===== src/rtl/z80_bus_responder_pkg.sv =====
// Shared constants and payload types for the Z80 bus responder and its interrupt controller.
package z80_bus_pkg;

    localparam int unsigned STATE_W = 2;

    localparam logic [STATE_W-1:0] ST_IDLE  = 2'd0;
    localparam logic [STATE_W-1:0] ST_MEM   = 2'd1;
    localparam logic [STATE_W-1:0] ST_HOLD  = 2'd2;
    localparam logic [STATE_W-1:0] ST_DRAIN = 2'd3;

    localparam logic [7:0] IO_VEC  = 8'd0;
    localparam logic [7:0] IO_STAT = 8'd1;

    localparam int unsigned STAT_EN   = 0;
    localparam int unsigned STAT_PEND = 1;
    localparam int unsigned STAT_TMO  = 2;

    localparam logic [7:0] BUS_IDLE = 8'hFF;

    // Backend request payload latched at the start of a memory access.
    typedef struct packed {
        logic        we;
        logic [15:0] addr;
        logic [7:0]  wdata;
    } mem_cmd_t;

endpackage


===== src/rtl/z80_bus_responder_if.sv =====
// CPU pin bundle plus backend handshake; slave = responder, master = CPU/backend side.
interface z80_bus_responder_if;
    logic [15:0] A;
    logic [7:0]  dout;
    logic        m1_n;
    logic        mreq_n;
    logic        iorq_n;
    logic        rd_n;
    logic        wr_n;
    logic        rfsh_n;
    logic [7:0]  di;
    logic        wait_n;
    logic        int_n;
    logic        irq;
    logic        mem_req;
    logic        mem_we;
    logic [15:0] mem_addr;
    logic [7:0]  mem_wdata;
    logic        mem_ack;
    logic [7:0]  mem_rdata;

    modport slave (
        input  A, dout, m1_n, mreq_n, iorq_n, rd_n, wr_n, rfsh_n, irq, mem_ack, mem_rdata,
        output di, wait_n, int_n, mem_req, mem_we, mem_addr, mem_wdata
    );

    modport master (
        output A, dout, m1_n, mreq_n, iorq_n, rd_n, wr_n, rfsh_n, irq, mem_ack, mem_rdata,
        input  di, wait_n, int_n, mem_req, mem_we, mem_addr, mem_wdata
    );
endinterface


===== src/rtl/z80_bus_responder_intc.sv =====
// Interrupt controller: vector/enable/pending/timeout registers, irq edge detect, registered int_n.
module z80_resp_intc
    import z80_bus_pkg::*;
(
    input  logic       clk,
    input  logic       reset,
    input  logic       irq,
    input  logic       vec_we,
    input  logic       ctl_we,
    input  logic [7:0] wdata,
    input  logic       inta_ack,
    input  logic       tmo_set,
    output logic [7:0] vec,
    output logic [7:0] status,
    output logic       int_n
);

    logic [7:0] vec_q;
    logic       enable_q;
    logic       pending_q;
    logic       timeout_q;
    logic       irq_q;
    logic       int_n_q;
    logic       irq_rise_c;

    assign irq_rise_c = irq && !irq_q;

    // A new edge beats a same-cycle software or INTA clear.
    always_ff @(posedge clk or posedge reset) begin
        if (reset) begin
            vec_q     <= BUS_IDLE;
            enable_q  <= 1'b0;
            pending_q <= 1'b0;
            timeout_q <= 1'b0;
            irq_q     <= 1'b0;
            int_n_q   <= 1'b1;
        end else begin
            irq_q   <= irq;
            int_n_q <= !(pending_q && enable_q);
            if (vec_we) begin
                vec_q <= wdata;
            end
            if (ctl_we) begin
                enable_q <= wdata[STAT_EN];
            end
            if (irq_rise_c) begin
                pending_q <= 1'b1;
            end else if (inta_ack || (ctl_we && wdata[STAT_PEND])) begin
                pending_q <= 1'b0;
            end
            if (tmo_set) begin
                timeout_q <= 1'b1;
            end else if (ctl_we && wdata[STAT_TMO]) begin
                timeout_q <= 1'b0;
            end
        end
    end

    always_comb begin
        status            = '0;
        status[STAT_EN]   = enable_q;
        status[STAT_PEND] = pending_q;
        status[STAT_TMO]  = timeout_q;
    end

    assign vec   = vec_q;
    assign int_n = int_n_q;

endmodule


===== src/rtl/z80_bus_responder.sv =====
// Z80 bus target: forwards memory cycles to a req/ack backend, stretches the CPU with wait_n,
// serves two I/O registers and the IM2 vector. Optional ack timeout: Z80_RESP_TIMEOUT_EN.
module z80_bus_responder
    import z80_bus_pkg::*;
#(
    parameter int unsigned MIN_WAIT = 0,
    parameter logic [7:0]  IO_BASE  = 8'h80,
    parameter int unsigned TIMEOUT  = 255
) (
    input logic           clk,
    input logic           reset,
    z80_bus_responder_if.slave bus
);

    localparam int unsigned        WCNT_W   = 4;
    localparam logic [WCNT_W-1:0]  WCNT_MAX = '1;
    localparam logic [WCNT_W-1:0]  WCNT_MIN = WCNT_W'(MIN_WAIT);

    logic [STATE_W-1:0] state, state_d;
    mem_cmd_t           cmd_q, cmd_d;
    logic               mem_req_q, mem_req_d;
    logic [7:0]         di_q, di_d;
    logic               ack_seen_q, ack_seen_d;
    logic [WCNT_W-1:0]  wcnt_q, wcnt_d;

    logic       mem_acc_c, io_acc_c, inta_c;
    logic       ack_now_c, ack_done_c, wait_ok_c, tmo_hit_c;
    logic       is_vec_c, is_stat_c;
    logic       vec_we_c, ctl_we_c, inta_ack_c, tmo_set_c;
    logic [7:0] vec, status;
    logic       int_n;

    assign mem_acc_c = !bus.mreq_n && bus.rfsh_n && (!bus.rd_n || !bus.wr_n);
    assign io_acc_c  = !bus.iorq_n && bus.m1_n && (!bus.rd_n || !bus.wr_n);
    assign inta_c    = !bus.iorq_n && !bus.m1_n;

    assign is_vec_c  = (bus.A[7:0] == 8'(IO_BASE + IO_VEC));
    assign is_stat_c = (bus.A[7:0] == 8'(IO_BASE + IO_STAT));

    // An ack only counts against an outstanding request.
    assign ack_now_c  = bus.mem_ack && mem_req_q;
    assign ack_done_c = ack_seen_q || ack_now_c;
    assign wait_ok_c  = (wcnt_q >= WCNT_MIN);

`ifdef Z80_RESP_TIMEOUT_EN
    localparam int unsigned TMO_W = 16;
    logic [TMO_W-1:0] tcnt_q;

    always_ff @(posedge clk or posedge reset) begin
        if (reset) begin
            tcnt_q <= '0;
        end else begin
            tcnt_q <= (state == ST_MEM) ? tcnt_q + TMO_W'(1) : '0;
        end
    end

    assign tmo_hit_c = (state == ST_MEM) && !ack_done_c && (tcnt_q == TMO_W'(TIMEOUT - 1));
`else
    logic unused_timeout;
    assign unused_timeout = ^TIMEOUT;
    assign tmo_hit_c      = 1'b0;
`endif

    always_ff @(posedge clk or posedge reset) begin
        if (reset) begin
            state      <= ST_IDLE;
            cmd_q      <= '0;
            mem_req_q  <= 1'b0;
            di_q       <= BUS_IDLE;
            ack_seen_q <= 1'b0;
            wcnt_q     <= '0;
        end else begin
            state      <= state_d;
            cmd_q      <= cmd_d;
            mem_req_q  <= mem_req_d;
            di_q       <= di_d;
            ack_seen_q <= ack_seen_d;
            wcnt_q     <= wcnt_d;
        end
    end

    always_comb begin
        state_d    = state;
        cmd_d      = cmd_q;
        mem_req_d  = mem_req_q;
        di_d       = di_q;
        ack_seen_d = ack_seen_q;
        wcnt_d     = wcnt_q;
        vec_we_c   = 1'b0;
        ctl_we_c   = 1'b0;
        inta_ack_c = 1'b0;
        tmo_set_c  = 1'b0;

        // mem_req only ever drops on an ack, whatever state we are in.
        if (ack_now_c) begin
            mem_req_d = 1'b0;
        end

        case (state)
            ST_IDLE: begin
                if (inta_c) begin
                    di_d       = vec;
                    inta_ack_c = 1'b1;
                    state_d    = ST_HOLD;
                end else if (io_acc_c) begin
                    if (!bus.rd_n) begin
                        di_d = is_vec_c ? vec : (is_stat_c ? status : BUS_IDLE);
                    end else begin
                        vec_we_c = is_vec_c;
                        ctl_we_c = is_stat_c;
                    end
                    state_d = ST_HOLD;
                end else if (mem_acc_c) begin
                    cmd_d.addr  = bus.A;
                    cmd_d.wdata = bus.dout;
                    cmd_d.we    = !bus.wr_n;
                    mem_req_d   = 1'b1;
                    ack_seen_d  = 1'b0;
                    wcnt_d      = '0;
                    state_d     = ST_MEM;
                end
            end
            ST_MEM: begin
                if (wcnt_q != WCNT_MAX) begin
                    wcnt_d = wcnt_q + WCNT_W'(1);
                end
                if (ack_now_c) begin
                    ack_seen_d = 1'b1;
                    di_d       = bus.mem_rdata;
                end
                if (ack_done_c && wait_ok_c) begin
                    state_d = ST_HOLD;
                end else if (!mem_acc_c) begin
                    state_d = ack_done_c ? ST_IDLE : ST_DRAIN;
                end else if (tmo_hit_c) begin
                    di_d      = BUS_IDLE;
                    tmo_set_c = 1'b1;
                    state_d   = ST_HOLD;
                end
            end
            ST_HOLD: begin
                // A timed-out request is still outstanding and must be drained.
                if (bus.mreq_n && bus.iorq_n) begin
                    state_d = mem_req_d ? ST_DRAIN : ST_IDLE;
                end
            end
            ST_DRAIN: begin
                if (!mem_req_d) begin
                    state_d = ST_IDLE;
                end
            end
            default: begin
                state_d = ST_IDLE;
            end
        endcase
    end

    z80_resp_intc u_intc (
        .clk      (clk),
        .reset    (reset),
        .irq      (bus.irq),
        .vec_we   (vec_we_c),
        .ctl_we   (ctl_we_c),
        .wdata    (bus.dout),
        .inta_ack (inta_ack_c),
        .tmo_set  (tmo_set_c),
        .vec      (vec),
        .status   (status),
        .int_n    (int_n)
    );

    // Combinational so a fresh access can stall the CPU before its T2 sample.
    assign bus.wait_n    = reset || !((mem_acc_c || io_acc_c || inta_c) && (state != ST_HOLD));
    assign bus.di        = (state == ST_HOLD) ? di_q : BUS_IDLE;
    assign bus.int_n     = int_n;
    assign bus.mem_req   = mem_req_q;
    assign bus.mem_we    = cmd_q.we;
    assign bus.mem_addr  = cmd_q.addr;
    assign bus.mem_wdata = cmd_q.wdata;

endmodule


===== src/flat_wrapper.sv =====
// flat-port wrapper written by rule: the top's interface ports become plain ports
module z80_bus_responder_flat import z80_bus_pkg::*;
#(
    parameter int unsigned MIN_WAIT = 0,
    parameter logic [7:0]  IO_BASE  = 8'h80,
    parameter int unsigned TIMEOUT  = 255
)
  (clk, reset, bus_A, bus_dout, bus_m1_n, bus_mreq_n, bus_iorq_n, bus_rd_n, bus_wr_n, bus_rfsh_n, bus_irq, bus_mem_ack, bus_mem_rdata, bus_di, bus_wait_n, bus_int_n, bus_mem_req, bus_mem_we, bus_mem_addr, bus_mem_wdata);
  z80_bus_responder_if bus_i ();
  input logic clk;
  input logic reset;
  input wire logic [$bits(bus_i.A)-1:0] bus_A;
  input wire logic [$bits(bus_i.dout)-1:0] bus_dout;
  input wire logic [$bits(bus_i.m1_n)-1:0] bus_m1_n;
  input wire logic [$bits(bus_i.mreq_n)-1:0] bus_mreq_n;
  input wire logic [$bits(bus_i.iorq_n)-1:0] bus_iorq_n;
  input wire logic [$bits(bus_i.rd_n)-1:0] bus_rd_n;
  input wire logic [$bits(bus_i.wr_n)-1:0] bus_wr_n;
  input wire logic [$bits(bus_i.rfsh_n)-1:0] bus_rfsh_n;
  input wire logic [$bits(bus_i.irq)-1:0] bus_irq;
  input wire logic [$bits(bus_i.mem_ack)-1:0] bus_mem_ack;
  input wire logic [$bits(bus_i.mem_rdata)-1:0] bus_mem_rdata;
  output wire logic [$bits(bus_i.di)-1:0] bus_di;
  output wire logic [$bits(bus_i.wait_n)-1:0] bus_wait_n;
  output wire logic [$bits(bus_i.int_n)-1:0] bus_int_n;
  output wire logic [$bits(bus_i.mem_req)-1:0] bus_mem_req;
  output wire logic [$bits(bus_i.mem_we)-1:0] bus_mem_we;
  output wire logic [$bits(bus_i.mem_addr)-1:0] bus_mem_addr;
  output wire logic [$bits(bus_i.mem_wdata)-1:0] bus_mem_wdata;
  assign bus_i.A = bus_A;
  assign bus_i.dout = bus_dout;
  assign bus_i.m1_n = bus_m1_n;
  assign bus_i.mreq_n = bus_mreq_n;
  assign bus_i.iorq_n = bus_iorq_n;
  assign bus_i.rd_n = bus_rd_n;
  assign bus_i.wr_n = bus_wr_n;
  assign bus_i.rfsh_n = bus_rfsh_n;
  assign bus_i.irq = bus_irq;
  assign bus_i.mem_ack = bus_mem_ack;
  assign bus_i.mem_rdata = bus_mem_rdata;
  assign bus_di = bus_i.di;
  assign bus_wait_n = bus_i.wait_n;
  assign bus_int_n = bus_i.int_n;
  assign bus_mem_req = bus_i.mem_req;
  assign bus_mem_we = bus_i.mem_we;
  assign bus_mem_addr = bus_i.mem_addr;
  assign bus_mem_wdata = bus_i.mem_wdata;
  z80_bus_responder #(.MIN_WAIT(MIN_WAIT), .IO_BASE(IO_BASE), .TIMEOUT(TIMEOUT)) u_core (.clk(clk), .reset(reset), .bus(bus_i));
endmodule

===== config.mk =====
export PLATFORM = asap7
export DESIGN_NAME = z80_bus_responder_flat
export DESIGN_NICKNAME = d
export VERILOG_FILES = /design/src/rtl/z80_bus_responder_pkg.sv /design/src/rtl/z80_bus_responder_if.sv /design/src/rtl/z80_bus_responder_intc.sv /design/src/rtl/z80_bus_responder.sv /design/src/flat_wrapper.sv
export SDC_FILE = /design/constraint.sdc
export NUM_CORES = 1
export LEC_CHECK = 0
export ABC_AREA = 1
export BUFFER_PORTS_ARGS = -buffer_cell BUFx2_ASAP7_75t_R
export CELL_PAD_IN_SITES_DETAIL_PLACEMENT = 0
export CELL_PAD_IN_SITES_GLOBAL_PLACEMENT = 1
export CORE_MARGIN = 1
export CORE_UTILIZATION = 45
export CORNER = TC
export CTS_BUF_LIST = BUFx4_ASAP7_75t_R
export CTS_CLUSTER_DIAMETER = 5
export DETAILED_ROUTE_END_ITERATION = 6
export PLACE_DENSITY = 0.85
export SLEW_MARGIN = 5
export SYNTH_ARGS = -nofsm -noshare
export SYNTH_HDL_FRONTEND = slang
export SYNTH_HIERARCHICAL = 1
export SYNTH_MINIMUM_KEEP_SIZE = 0
export SYNTH_SLANG_ARGS = --single-unit
export TNS_END_PERCENT = 1

===== constraint.sdc =====
# times in ps, capacitances in fF
create_clock -name clk -period 600 [get_ports clk]
set_clock_uncertainty 15 [all_clocks]
set_input_delay 60 -clock clk [delete_from_list [all_inputs] [get_ports clk]]
set_output_delay 60 -clock clk [all_outputs]
set_load 10 [all_outputs]

==> flow_results.xml, run 1 <==
<?xml version="1.0" encoding="UTF-8"?>
<metrics>
  <group name="sta">
    <metric name="fin_tns_setup" unit="ps">0</metric>
    <metric name="final_min_period_over_clock_period" unit="%">73.30</metric>
    <metric name="final_worst_path_period_need" unit="ps">439.8</metric>
    <metric name="fmax" unit="MHz">2274</metric>
    <metric name="worst-slew-pin-transition" unit="ps">199.4</metric>
    <metric name="slew-limit-headroom" unit="%">37.69</metric>
    <metric name="setup_violations" unit="">0</metric>
    <metric name="timing.final.hold_violations" unit="">0</metric>
    <metric name="slew_violations" unit="">0</metric>
    <metric name="grt_setup_unrepaired" unit="">false</metric>
    <metric name="fin_worst_hold_slack" unit="ps">1.734</metric>
  </group>
  <group name="critical_path">
    <metric name="crit_path_top_delay_cell" unit="">DFFASRHQNx1_ASAP7_75t_R</metric>
    <metric name="worstPathMaxFanout" unit="">34</metric>
    <metric name="critical-path-max-stage-delay" unit="ps">102</metric>
    <metric name="critical_path_type" unit="">flip-flop to flip-flop</metric>
    <metric name="cpLargestDelayFamily" unit="">simple AND/OR/NAND/NOR gates</metric>
    <metric name="crit_arrival" unit="ps">481</metric>
    <metric name="cp.required" unit="ps">641</metric>
    <metric name="crit_chain" unit="">AND2x2, NAND2x2, NOR2x2, BUFx3, NAND2x1, OAI21x1</metric>
    <metric name="critPathBufInv" unit="">1</metric>
    <metric name="cp-end-kind" unit="">flip-flop</metric>
    <metric name="timing.critical_path.from_type" unit="">flip-flop</metric>
  </group>
  <group name="cts">
    <metric name="cts_post_setup_buffers_inserted" unit="">0</metric>
    <metric name="cts-root-buf" unit="">BUFx4_ASAP7_75t_R</metric>
    <metric name="worstSkewPairLatency" unit="ps">60</metric>
    <metric name="cts_made_buffers" unit="">5</metric>
    <metric name="clock_tree.buffer_depth" unit="">2</metric>
    <metric name="clkSlewWorstSetupHoldPaths" unit="ps">32</metric>
    <metric name="cts.sinks" unit="">50</metric>
    <metric name="cts_tree" unit="">built</metric>
    <metric name="h-tree-depth" unit="">2</metric>
    <metric name="post_cts_hold_buffer_count" unit="">1</metric>
    <metric name="post_cts.resized_instances" unit="">0</metric>
  </group>
  <group name="route">
    <metric name="post_route_wl" unit="um">808</metric>
    <metric name="via_count" unit="">3003</metric>
    <metric name="drc_errors" unit="">0</metric>
    <metric name="route.antenna.remaining_nets" unit="">0</metric>
    <metric name="route.detailed.vias_per_inst" unit="">5.613</metric>
    <metric name="firstDrtPassIters" unit="">3</metric>
    <metric name="wl_per_cell" unit="um">1.510</metric>
    <metric name="drtIter0Drc" unit="">61</metric>
  </group>
  <group name="floorplan">
    <metric name="core_region_area" unit="um2">96.05</metric>
    <metric name="floorplan.die.width" unit="um">11.96</metric>
    <metric name="chipHeight" unit="um">11.96</metric>
    <metric name="floorplan.die_area" unit="um2">143.0</metric>
    <metric name="starting_density" unit="%">46.48</metric>
    <metric name="placement_rows" unit="">36</metric>
    <metric name="top_level_ports" unit="">78</metric>
  </group>
  <group name="min_path">
    <metric name="min-delay-path-class" unit="">primary input to flip-flop</metric>
  </group>
  <group name="placed_design">
    <metric name="post-dp-hpwl" unit="um">655</metric>
    <metric name="gp_congestion" unit="">0.5421</metric>
    <metric name="io_buffer_count" unit="">77</metric>
  </group>
  <group name="global_route">
    <metric name="grt_pass1_wl" unit="um">1318</metric>
    <metric name="grtUsageTotal" unit="%">7.108</metric>
    <metric name="grt_max_degree" unit="">38</metric>
    <metric name="grt_overflow" unit="">0</metric>
    <metric name="first_global_vias" unit="">2984</metric>
  </group>
  <group name="power">
    <metric name="worst_supply_voltage_drop_on_vdd" unit="uV">3271</metric>
    <metric name="power_density_over_the_cells" unit="nW/um2">9988</metric>
    <metric name="p_leak" unit="nW">36.18</metric>
  </group>
  <group name="yosys">
    <metric name="yosys.area.top_type" unit="">DFFASRHQNx1_ASAP7_75t_R</metric>
    <metric name="synth_area_per_cell" unit="um2">0.1329</metric>
    <metric name="most_common_cell_in_the_netlist" unit="">NAND2x1_ASAP7_75t_R</metric>
    <metric name="post_synth_num_cell_types" unit="">29</metric>
    <metric name="synth.cell_area" unit="um2">44.64</metric>
    <metric name="synth-seq-cells" unit="">50</metric>
    <metric name="yosys_warnings" unit="">34</metric>
    <metric name="synth_area_leaders" unit="">DFFASRHQNx1_ASAP7_75t_R (42%), NAND2x1_ASAP7_75t_R (13%), OAI21x1_ASAP7_75t_R (12%), INVx1_ASAP7_75t_R (6.3%), NOR3x1_ASAP7_75t_R (4.0%)</metric>
    <metric name="yosys-top-cells-count" unit="">NAND2x1_ASAP7_75t_R (67), INVx1_ASAP7_75t_R (64), DFFASRHQNx1_ASAP7_75t_R (50), OAI21x1_ASAP7_75t_R (46)</metric>
    <metric name="syn_inst" unit="">336</metric>
    <metric name="async_reset_ff_share" unit="%">100.0</metric>
    <metric name="synth_seq_area_share" unit="%">42.46</metric>
    <metric name="synthDominantCellAreaShare" unit="%">42.46</metric>
    <metric name="synth_top_flop_cell" unit="">DFFASRHQNx1_ASAP7_75t_R</metric>
  </group>
  <group name="cells_and_area">
    <metric name="drive_gt1_share" unit="%">24.84</metric>
    <metric name="finish.utilization" unit="%">56.79</metric>
    <metric name="diodes" unit="">0</metric>
    <metric name="area_growth" unit="%">22.17</metric>
    <metric name="num-nets-final" unit="">504</metric>
  </group>
  <group name="run_status">
    <metric name="status" unit="">finished, final reports clean</metric>
  </group>
  <group name="run">
    <metric name="maxCapViolations" unit="">0</metric>
  </group>
</metrics>
[worst register-to-register path: stages (launching register included)]
cell                     delay (ps)
DFFASRHQNx1_ASAP7_75t_R         102
AND2x2_ASAP7_75t_R               51
NAND2x2_ASAP7_75t_R              54
NOR2x2_ASAP7_75t_R               89
BUFx3_ASAP7_75t_R                84
NAND2x1_ASAP7_75t_R              29
OAI21x1_ASAP7_75t_R              14
[cell usage in the layout, fill, tap and decap left out, types with 2 or more instances in the layout]
cell and n:
TIEHIx1_ASAP7_75t_R 50, NAND2x1_ASAP7_75t_R 67, AND3x1_ASAP7_75t_R 3, INVx2_ASAP7_75t_R 4, INVx1_ASAP7_75t_R 64, TIELOx1_ASAP7_75t_R 6, BUFx2_ASAP7_75t_R 85, DFFASRHQNx1_ASAP7_75t_R 50
BUFx4_ASAP7_75t_R 5, NOR3x1_ASAP7_75t_R 11, OA21x2_ASAP7_75t_R 4, NAND3x1_ASAP7_75t_R 9, NOR2x1_ASAP7_75t_R 11, OAI21x1_ASAP7_75t_R 46, AO21x1_ASAP7_75t_R 11, BUFx3_ASAP7_75t_R 2
NAND2x2_ASAP7_75t_R 3, OR3x1_ASAP7_75t_R 9, AND2x2_ASAP7_75t_R 6, AOI21x1_ASAP7_75t_R 8
[state kept, by name, summed over array words and instances, names as in the netlist]
signal	cells
u_core/bus.mem_we	1
u_core/u_intc/int_n	1
u_core/di_q	8
u_core/bus.mem_addr	16
u_core/u_intc/enable_q	1
u_core/u_intc/vec	8
u_core/bus.mem_req	1
u_core/ack_seen_q	1
u_core/state	2
u_core/u_intc/irq_q	1
u_core/u_intc/timeout_q	1
u_core/u_intc/pending_q	1
u_core/bus.mem_wdata	8
[stage by stage]
stage | total power [mW] | cells | area [um2] | setup slack [ps]
2_1_floorplan | 0.4414 | 388 | 46.92 | 298.3
3_3_place_gp | 0.4936 | 519 | 52.95 | 176.4
3_5_place_dp | 0.4962 | 519 | 52.95 | 171.4
4_1_cts | 0.5481 | 528 | 54.03 | 167.6
5_1_grt | 0.5627 | 535 | 54.54 | 143.2
6_report | 0.5448 | 535 | 54.54 | 160.2
[logic make-up after synthesis]
group / Yosys count / share of synthesized area, %
simple gates: 122 / 27.76
flops: 50 / 42.46
buf+inv: 87 / 10.81
other cells: 4 / 0.3919
compound gates: 73 / 18.58
[cell type report]
cell class	instances	area, um2
Clock buffer	5	0.5103
Clock inverter	3	0.4957
Fill cell	576	41.51
Inverter	67	2.974
Multi-Input combinational cell	195	20.69
Sequential cell	50	18.95
Tap cell	72	2.100
Tie cell	56	2.449
Timing Repair Buffer	87	6.371
[final timing paths]
check,from,to,slack [ps],depth (start not counted)
setup / recovery,u_core/state[0],u_core/bus.mem_addr[3],160,6
hold / removal,bus_A[5],u_core/bus.mem_addr[5],2,3
setup reg to reg,u_core/state[0],u_core/bus.mem_addr[3],160,6
hold reg to reg,u_core/bus.mem_addr[10],u_core/bus.mem_addr[10],40,1
max in group asynchronous,reset,u_core/di_q[5],483,3
min in group asynchronous,reset,u_core/u_intc/timeout_q,17,2
[per-layer routing]
| metal | vias up | track usage, % | wire (um) |
|---|---|---|---|
| M5 | 0 | 2.412 | 45 |
| M4 | 46 | 2.157 | 64 |
| M1 | 1224 | - | - |
| M7 | - | 0 | 0 |
| M6 | 0 | 0 | 0 |
| M3 | 147 | 14.86 | 395 |
| M2 | 1586 | 15.35 | 302 |
[power breakdown]
| group | switching, mW | total, mW | leakage, nW | internal [mW] |
|---|---|---|---|---|
| registers | 0.0299 | 0.180 | 9.10 | 0.150 |
| logic | 0.224 | 0.312 | 26.1 | 0.0882 |
| clock network | 0.0351 | 0.0533 | 0.944 | 0.0182 |
No activity file was read; power rests on OpenSTA's default activity.
==> run 2: changes to the inputs <==
--- a/config.mk
+++ b/config.mk
@@ -10,12 +10,12 @@
 export CELL_PAD_IN_SITES_DETAIL_PLACEMENT = 0
 export CELL_PAD_IN_SITES_GLOBAL_PLACEMENT = 1
 export CORE_MARGIN = 1
-export CORE_UTILIZATION = 45
+export CORE_UTILIZATION = 44
 export CORNER = TC
 export CTS_BUF_LIST = BUFx4_ASAP7_75t_R
 export CTS_CLUSTER_DIAMETER = 5
 export DETAILED_ROUTE_END_ITERATION = 6
-export PLACE_DENSITY = 0.85
+export PLACE_DENSITY = 0.83
 export SLEW_MARGIN = 5
 export SYNTH_ARGS = -nofsm -noshare
 export SYNTH_HDL_FRONTEND = slang
==> constraint.sdc (replaced) <==
# times in ps, capacitances in fF
create_clock -name clk -period 420 [get_ports clk]
set_clock_uncertainty 15 [all_clocks]
set_input_delay 42 -clock clk [delete_from_list [all_inputs] [get_ports clk]]
set_output_delay 42 -clock clk [all_outputs]
set_load 10 [all_outputs]
==> flow_results.xml, run 2 (synthesis gave the netlist of run 1 again) <==
<?xml version="1.0" encoding="UTF-8"?>
<metrics>
  <group name="run_status">
    <metric name="status" unit="">finished with violations</metric>
    <metric name="violations" unit="">negative hold slack</metric>
  </group>
  <group name="placed_design">
    <metric name="dp_cells" unit="">526</metric>
    <metric name="io_buffer_count" unit="">77</metric>
    <metric name="post-dp-hpwl" unit="um">649.8</metric>
    <metric name="gp_congestion" unit="">0.5570</metric>
  </group>
  <group name="cells_and_area">
    <metric name="num-nets-final" unit="">529</metric>
    <metric name="finish.utilization" unit="%">56.13</metric>
    <metric name="mostFrequentLayoutCell" unit="">BUFx2_ASAP7_75t_R</metric>
    <metric name="most-common-layout-cells" unit="">BUFx2_ASAP7_75t_R (105), NAND2x1_ASAP7_75t_R (67), INVx1_ASAP7_75t_R (64), DFFASRHQNx1_ASAP7_75t_R (50), TIEHIx1_ASAP7_75t_R (50)</metric>
    <metric name="largest_register_ff_count" unit="">16</metric>
    <metric name="layout.cells.non_filler" unit="">562</metric>
    <metric name="diodes" unit="">0</metric>
    <metric name="area_growth" unit="%">26.16</metric>
    <metric name="layout.filler_cells" unit="">582</metric>
    <metric name="drive_gt1_share" unit="%">28.69</metric>
  </group>
  <group name="critical_path">
    <metric name="worst_r2r_startpoint" unit="">u_core/state[1]</metric>
    <metric name="crit_path_top_delay_cell" unit="">DFFASRHQNx1_ASAP7_75t_R</metric>
    <metric name="start_point_of_the_critical_path" unit="">u_core/state[1]</metric>
    <metric name="cp-end-kind" unit="">output pin</metric>
    <metric name="critical_path_type" unit="">flip-flop to output pin</metric>
    <metric name="crit_arrival" unit="ps">320</metric>
    <metric name="critical-path-max-stage-delay" unit="ps">62</metric>
    <metric name="worstPathMaxFanout" unit="">13</metric>
    <metric name="cp.required" unit="ps">363</metric>
    <metric name="timing.critical_path.from_type" unit="">flip-flop</metric>
    <metric name="crit_chain" unit="">INVx1, NAND2x1, INVx1, NAND2x1, BUFx2</metric>
  </group>
  <group name="cts">
    <metric name="clkSlewWorstSetupHoldPaths" unit="ps">28</metric>
    <metric name="cts_made_buffers" unit="">5</metric>
    <metric name="cts_post_setup_buffers_inserted" unit="">0</metric>
    <metric name="worstSkewPairLatency" unit="ps">58</metric>
    <metric name="cts_tree" unit="">built</metric>
    <metric name="h-tree-depth" unit="">2</metric>
    <metric name="cts.sinks" unit="">50</metric>
    <metric name="cts-root-buf" unit="">BUFx4_ASAP7_75t_R</metric>
    <metric name="clock_tree.buffer_depth" unit="">2</metric>
  </group>
  <group name="global_route">
    <metric name="global_route.usage.m4" unit="%">2.945</metric>
    <metric name="first_global_vias" unit="">3160</metric>
    <metric name="grt_max_degree" unit="">29</metric>
    <metric name="grtUsageTotal" unit="%">7.288</metric>
    <metric name="top_usage_layer" unit="">M2</metric>
    <metric name="grt.m2_usage" unit="%">15.69</metric>
    <metric name="grt_overflow" unit="">0</metric>
    <metric name="grt_pass1_wl" unit="um">1422</metric>
    <metric name="m3_usage" unit="%">14.65</metric>
  </group>
  <group name="floorplan">
    <metric name="floorplan.die.width" unit="um">12.07</metric>
    <metric name="floorplan.die_area" unit="um2">145.7</metric>
    <metric name="top_level_ports" unit="">78</metric>
    <metric name="chipHeight" unit="um">12.07</metric>
    <metric name="starting_density" unit="%">44.49</metric>
    <metric name="core_region_area" unit="um2">100.3</metric>
    <metric name="placement_rows" unit="">37</metric>
  </group>
  <group name="power">
    <metric name="p_leak" unit="nW">38.49</metric>
    <metric name="power_density_over_the_cells" unit="nW/um2">13890</metric>
    <metric name="clock_power_share" unit="%">9.5</metric>
    <metric name="logic_pwr_share" unit="%">58.4</metric>
    <metric name="pint" unit="uW">373.0</metric>
    <metric name="power.switching_fraction" unit="%">52.32</metric>
    <metric name="p_switching" unit="uW">409.3</metric>
    <metric name="worst_supply_voltage_drop_on_vdd" unit="uV">4771</metric>
    <metric name="power.sequential.fraction" unit="%">32.1</metric>
  </group>
  <group name="route">
    <metric name="post_route_wl" unit="um">822</metric>
    <metric name="route.detailed.vias_per_inst" unit="">5.605</metric>
    <metric name="firstDrtPassIters" unit="">3</metric>
    <metric name="drtIter0Drc" unit="">72</metric>
    <metric name="drc_errors" unit="">0</metric>
    <metric name="route.antenna.remaining_nets" unit="">0</metric>
    <metric name="via_count" unit="">3150</metric>
    <metric name="wl_per_cell" unit="um">1.463</metric>
  </group>
  <group name="sta">
    <metric name="fin_worst_hold_slack" unit="ps">-0.7528</metric>
    <metric name="slew-limit-headroom" unit="%">51.31</metric>
    <metric name="final_worst_path_period_need" unit="ps">376.7</metric>
    <metric name="worst-slew-pin-transition" unit="ps">155.8</metric>
    <metric name="fmax" unit="MHz">2655</metric>
    <metric name="grt_setup_unrepaired" unit="">false</metric>
    <metric name="slew_violations" unit="">0</metric>
    <metric name="final_min_period_over_clock_period" unit="%">89.68</metric>
    <metric name="fin_tns_setup" unit="ps">0</metric>
    <metric name="timing.final.hold_violations" unit="">5</metric>
    <metric name="setup_violations" unit="">0</metric>
  </group>
  <group name="run">
    <metric name="maxCapViolations" unit="">0</metric>
  </group>
  <group name="min_path">
    <metric name="min-delay-path-class" unit="">primary input to async pin</metric>
  </group>
</metrics>
## run 2: cell count changes in the layout (fill, tap and decap cells not counted), sizes merged
cell / before / now
CKINVDC: 1 / 0
BUF: 92 / 118
## run 2: repair_timing
| item | CTS | global route |
|---|---|---|
| hold buffers | 28 | 0 |
| endpoints found under the hold margin | 37 | 0 |
| gates resized for setup | 0 | 0 |
## run 2: power by group through the flow
stage	clock network, mW	logic (mW)	registers [mW]
finish	0.0743	0.457	0.251
global route	0.0800	0.476	0.255
CTS	0.0769	0.460	0.252
detailed placement	0	0.455	0.256
global placement	0	0.451	0.256
floorplan	0	0.378	0.253
## run 2: area by class of cell
type	instances	area (um2)	share of cell area (%)
multi-input cells	195	20.69	36.73
flip-flops and latches	50	18.95	33.65
repair buffers	112	8.325	14.78
inverters	67	2.974	5.281
tie cells	56	2.449	4.349
well taps	74	2.158	3.831
clock buffers	6	0.6124	1.087
clock inverters	2	0.1604	0.2848
## run 2: per-stage QoR
stage | power [mW] | hold slack [ps] | worst slack, ps | cell area, um2
2_1_floorplan | 0.6306 | 16.62 | 118.3 | 46.92
3_5_place_dp | 0.7106 | 34.42 | 110.9 | 53.51
6_report | 0.7824 | -0.7528 | 43.33 | 56.32
4_1_cts | 0.7882 | 0.3887 | 41.24 | 56.32
3_3_place_gp | 0.7070 | 34.28 | 111.9 | 53.51
5_1_grt | 0.8111 | 0.2431 | 26.88 | 56.32
## run 2: final timing paths
| path | end | slack [ps] | cells after the start |
|---|---|---|---|
| min in group clk | u_core/u_intc/vec[6] | 2 | 4 |
| worst max register to register | u_core/state[0] | 110 | 6 |
| max in group asynchronous | u_core/bus.mem_wdata[4] | 283 | 3 |
| worst max-delay path | bus_di[0] | 43 | 5 |
| worst min-delay path | u_core/state[1] | -0.8 | 2 |
| worst min register to register | u_core/bus.mem_addr[13] | 40 | 1 |
## run 2: critical path, delay by kind of cell, from the launching register on
kind | cells | cell delay (ps)
and+or+nand+nor | 2 | 65
DFF | 1 | 62
buffers and inverters | 3 | 131
## run 2: metal layers
| layer | wire [um] | vias to the layer above |
|---|---|---|
| M4 | 70 | 49 |
| M2 | 308 | 1693 |
| M6 | 0 | 0 |
| M3 | 401 | 134 |
| M5 | 42 | 0 |
| M1 | - | 1274 |
| M7 | 0 | - |
==> run 3: changes to the inputs <==
--- a/config.mk
+++ b/config.mk
@@ -9,13 +9,14 @@
 export BUFFER_PORTS_ARGS = -buffer_cell BUFx2_ASAP7_75t_R
 export CELL_PAD_IN_SITES_DETAIL_PLACEMENT = 0
 export CELL_PAD_IN_SITES_GLOBAL_PLACEMENT = 1
+export CORE_ASPECT_RATIO = 1.75
 export CORE_MARGIN = 1
-export CORE_UTILIZATION = 44
+export CORE_UTILIZATION = 45
 export CORNER = TC
 export CTS_BUF_LIST = BUFx4_ASAP7_75t_R
 export CTS_CLUSTER_DIAMETER = 5
 export DETAILED_ROUTE_END_ITERATION = 6
-export PLACE_DENSITY = 0.83
+export PLACE_DENSITY = 0.85
 export SLEW_MARGIN = 5
 export SYNTH_ARGS = -nofsm -noshare
 export SYNTH_HDL_FRONTEND = slang
==> constraint.sdc (replaced) <==
# times in ps, capacitances in fF
create_clock -name clk -period 490 [get_ports clk]
set_clock_uncertainty 15 [all_clocks]
set_input_delay 49 -clock clk [delete_from_list [all_inputs] [get_ports clk]]
set_output_delay 49 -clock clk [all_outputs]
set_load 10 [all_outputs]
==> flow_results.xml, run 3 (synthesis gave the netlist of run 1 again) <==
<?xml version="1.0" encoding="UTF-8"?>
<metrics>
  <group name="floorplan">
    <metric name="floorplan.die.width" unit="um">9.529</metric>
    <metric name="floorplan.die_area" unit="um2">144.6</metric>
    <metric name="chipHeight" unit="um">15.18</metric>
    <metric name="starting_density" unit="%">46.23</metric>
    <metric name="core_region_area" unit="um2">96.58</metric>
    <metric name="placement_rows" unit="">48</metric>
    <metric name="top_level_ports" unit="">78</metric>
  </group>
  <group name="placed_design">
    <metric name="gp_congestion" unit="">0.5528</metric>
    <metric name="dp_cells" unit="">547</metric>
    <metric name="post-dp-hpwl" unit="um">675.4</metric>
    <metric name="io_buffer_count" unit="">77</metric>
  </group>
  <group name="sta">
    <metric name="fin_worst_hold_slack" unit="ps">2.123</metric>
    <metric name="worst-slew-pin-transition" unit="ps">154.4</metric>
    <metric name="grt_setup_unrepaired" unit="">false</metric>
    <metric name="setup_violations" unit="">0</metric>
    <metric name="final_min_period_over_clock_period" unit="%">80.31</metric>
    <metric name="timing.final.hold_violations" unit="">0</metric>
    <metric name="fmax" unit="MHz">2541</metric>
    <metric name="slew-limit-headroom" unit="%">51.74</metric>
    <metric name="final_worst_path_period_need" unit="ps">393.5</metric>
    <metric name="fin_tns_setup" unit="ps">0</metric>
    <metric name="slew_violations" unit="">0</metric>
  </group>
  <group name="critical_path">
    <metric name="register_to_register_setup_slack" unit="ps">116</metric>
    <metric name="regToRegEndpoint" unit="">u_core/bus.mem_addr[8]</metric>
    <metric name="critical_path_type" unit="">flip-flop to output pin</metric>
    <metric name="worst_r2r_startpoint" unit="">u_core/state[0]</metric>
    <metric name="timing.critical_path.from_type" unit="">flip-flop</metric>
    <metric name="worstPathMaxFanout" unit="">13</metric>
    <metric name="reg2reg_depth" unit="">7</metric>
    <metric name="crit_arrival" unit="ps">330</metric>
    <metric name="cp.required" unit="ps">426</metric>
    <metric name="cp-end-kind" unit="">output pin</metric>
    <metric name="endpoint" unit="">bus_di[2]</metric>
    <metric name="start_point_of_the_critical_path" unit="">u_core/state[1]</metric>
  </group>
  <group name="power">
    <metric name="p_leak" unit="nW">38.14</metric>
    <metric name="power_density_over_the_cells" unit="nW/um2">11840</metric>
    <metric name="worst_supply_voltage_drop_on_vdd" unit="uV">3070</metric>
  </group>
  <group name="cells_and_area">
    <metric name="multi_input_area" unit="um2">20.69</metric>
    <metric name="mostFrequentLayoutCell" unit="">BUFx2_ASAP7_75t_R</metric>
    <metric name="area_growth" unit="%">26.88</metric>
    <metric name="layout.cells.non_filler" unit="">580</metric>
    <metric name="most-common-layout-cells" unit="">BUFx2_ASAP7_75t_R (102), NAND2x1_ASAP7_75t_R (67), INVx1_ASAP7_75t_R (64), DFFASRHQNx1_ASAP7_75t_R (50), TIEHIx1_ASAP7_75t_R (50)</metric>
    <metric name="drive_gt1_share" unit="%">28.10</metric>
    <metric name="layout.area.seq" unit="um2">18.95</metric>
    <metric name="layout.filler_cells" unit="">610</metric>
    <metric name="num-nets-final" unit="">525</metric>
    <metric name="finish.utilization" unit="%">58.65</metric>
    <metric name="diodes" unit="">0</metric>
    <metric name="largest_register_ff_count" unit="">16</metric>
  </group>
  <group name="run_status">
    <metric name="status" unit="">finished, final reports clean</metric>
  </group>
  <group name="cts">
    <metric name="post_cts.resized_instances" unit="">0</metric>
    <metric name="worstSkewPairLatency" unit="ps">59</metric>
    <metric name="clock_tree.buffer_depth" unit="">2</metric>
    <metric name="cts.sinks" unit="">50</metric>
    <metric name="clkSlewWorstSetupHoldPaths" unit="ps">29</metric>
    <metric name="cts_made_buffers" unit="">5</metric>
    <metric name="cts-root-buf" unit="">BUFx4_ASAP7_75t_R</metric>
    <metric name="h-tree-depth" unit="">2</metric>
    <metric name="cts_tree" unit="">built</metric>
  </group>
  <group name="global_route">
    <metric name="grt_max_degree" unit="">30</metric>
    <metric name="grt_pass1_wl" unit="um">1399</metric>
    <metric name="grt_overflow" unit="">0</metric>
    <metric name="first_global_vias" unit="">3143</metric>
    <metric name="grtUsageTotal" unit="%">7.558</metric>
  </group>
  <group name="route">
    <metric name="drc_errors" unit="">0</metric>
    <metric name="drtIter0Drc" unit="">52</metric>
    <metric name="firstDrtPassIters" unit="">4</metric>
    <metric name="post_route_wl" unit="um">825</metric>
    <metric name="via_count" unit="">3114</metric>
    <metric name="wl_per_cell" unit="um">1.422</metric>
    <metric name="route.detailed.vias_per_inst" unit="">5.369</metric>
    <metric name="route.antenna.remaining_nets" unit="">0</metric>
  </group>
  <group name="run">
    <metric name="maxCapViolations" unit="">0</metric>
  </group>
  <group name="min_path">
    <metric name="min_from" unit="">bus_mem_ack</metric>
    <metric name="min-delay-path-class" unit="">primary input to flip-flop</metric>
  </group>
</metrics>
[run 3: cell count changes in the layout (fill, tap and decap cells not counted), sizes merged]
| cell | change |
|---|---|
| INV | +1 |
| BUF | -5 |
[run 3: worst min path at each step]
stage,endpoint,slack [ps],depth (start not counted)
floorplan,u_core/u_intc/irq_q,24,0
global placement,u_core/u_intc/irq_q,41,1
detailed placement,u_core/u_intc/irq_q,41,1
CTS,u_core/bus.mem_req,0.8,3
global route,u_core/bus.mem_req,0.4,3
finish,u_core/bus.mem_req,2,3
[run 3: repair_timing]
action | in CTS | in global routing
endpoints found under the hold margin | 34 | 0
setup buffers | 0 | 0
hold buffers | 25 | 0
[run 3: power breakdown]
part / leakage (nW) / total (mW) / switching [mW] / internal, mW
clock network: 0.878 / 0.0630 / 0.0415 / 0.0215
logic: 28.2 / 0.391 / 0.280 / 0.111
registers: 9.10 / 0.216 / 0.0333 / 0.183
total: 38.1 / 0.671 / 0.354 / 0.316
[run 3: critical path: stages (launching register included)]
cell	delay, ps
DFFASRHQNx1_ASAP7_75t_R	65
INVx1_ASAP7_75t_R	46
NAND2x1_ASAP7_75t_R	45
INVx1_ASAP7_75t_R	48
NAND2x1_ASAP7_75t_R	22
BUFx2_ASAP7_75t_R	41
[run 3: area by class of cell]
cell class	instances	area share [%]
clock buffer	5	0.9009
clock inverter	3	0.4376
inverter	67	5.251
multi-input combinational	195	36.53
sequential	50	33.46
tap	96	4.942
tie	56	4.324
timing repair buffer	108	14.16
[run 3: per-layer routing]
| metal | vias up | GRT usage (%) | routed length [um] |
|---|---|---|---|
| M1 | 1266 | - | - |
| M2 | 1669 | 13.81 | 267 |
| M3 | 137 | 17.18 | 455 |
| M4 | 42 | 2.511 | 60 |
| M5 | 0 | 3.002 | 42 |
| M6 | 0 | 0 | 0 |
| M7 | - | 0 | 0 |
[run 3: stage by stage]
step / area, um2 / power [mW] / setup WS, ps
after global routing: 56.64 / 0.6941 / 74.36
final: 56.64 / 0.6705 / 96.46
after global placement: 54.06 / 0.6073 / 116.2
after CTS: 56.64 / 0.6749 / 91.82
after detailed placement: 54.06 / 0.6103 / 112.1
after floorplan: 46.92 / 0.5405 / 188.3
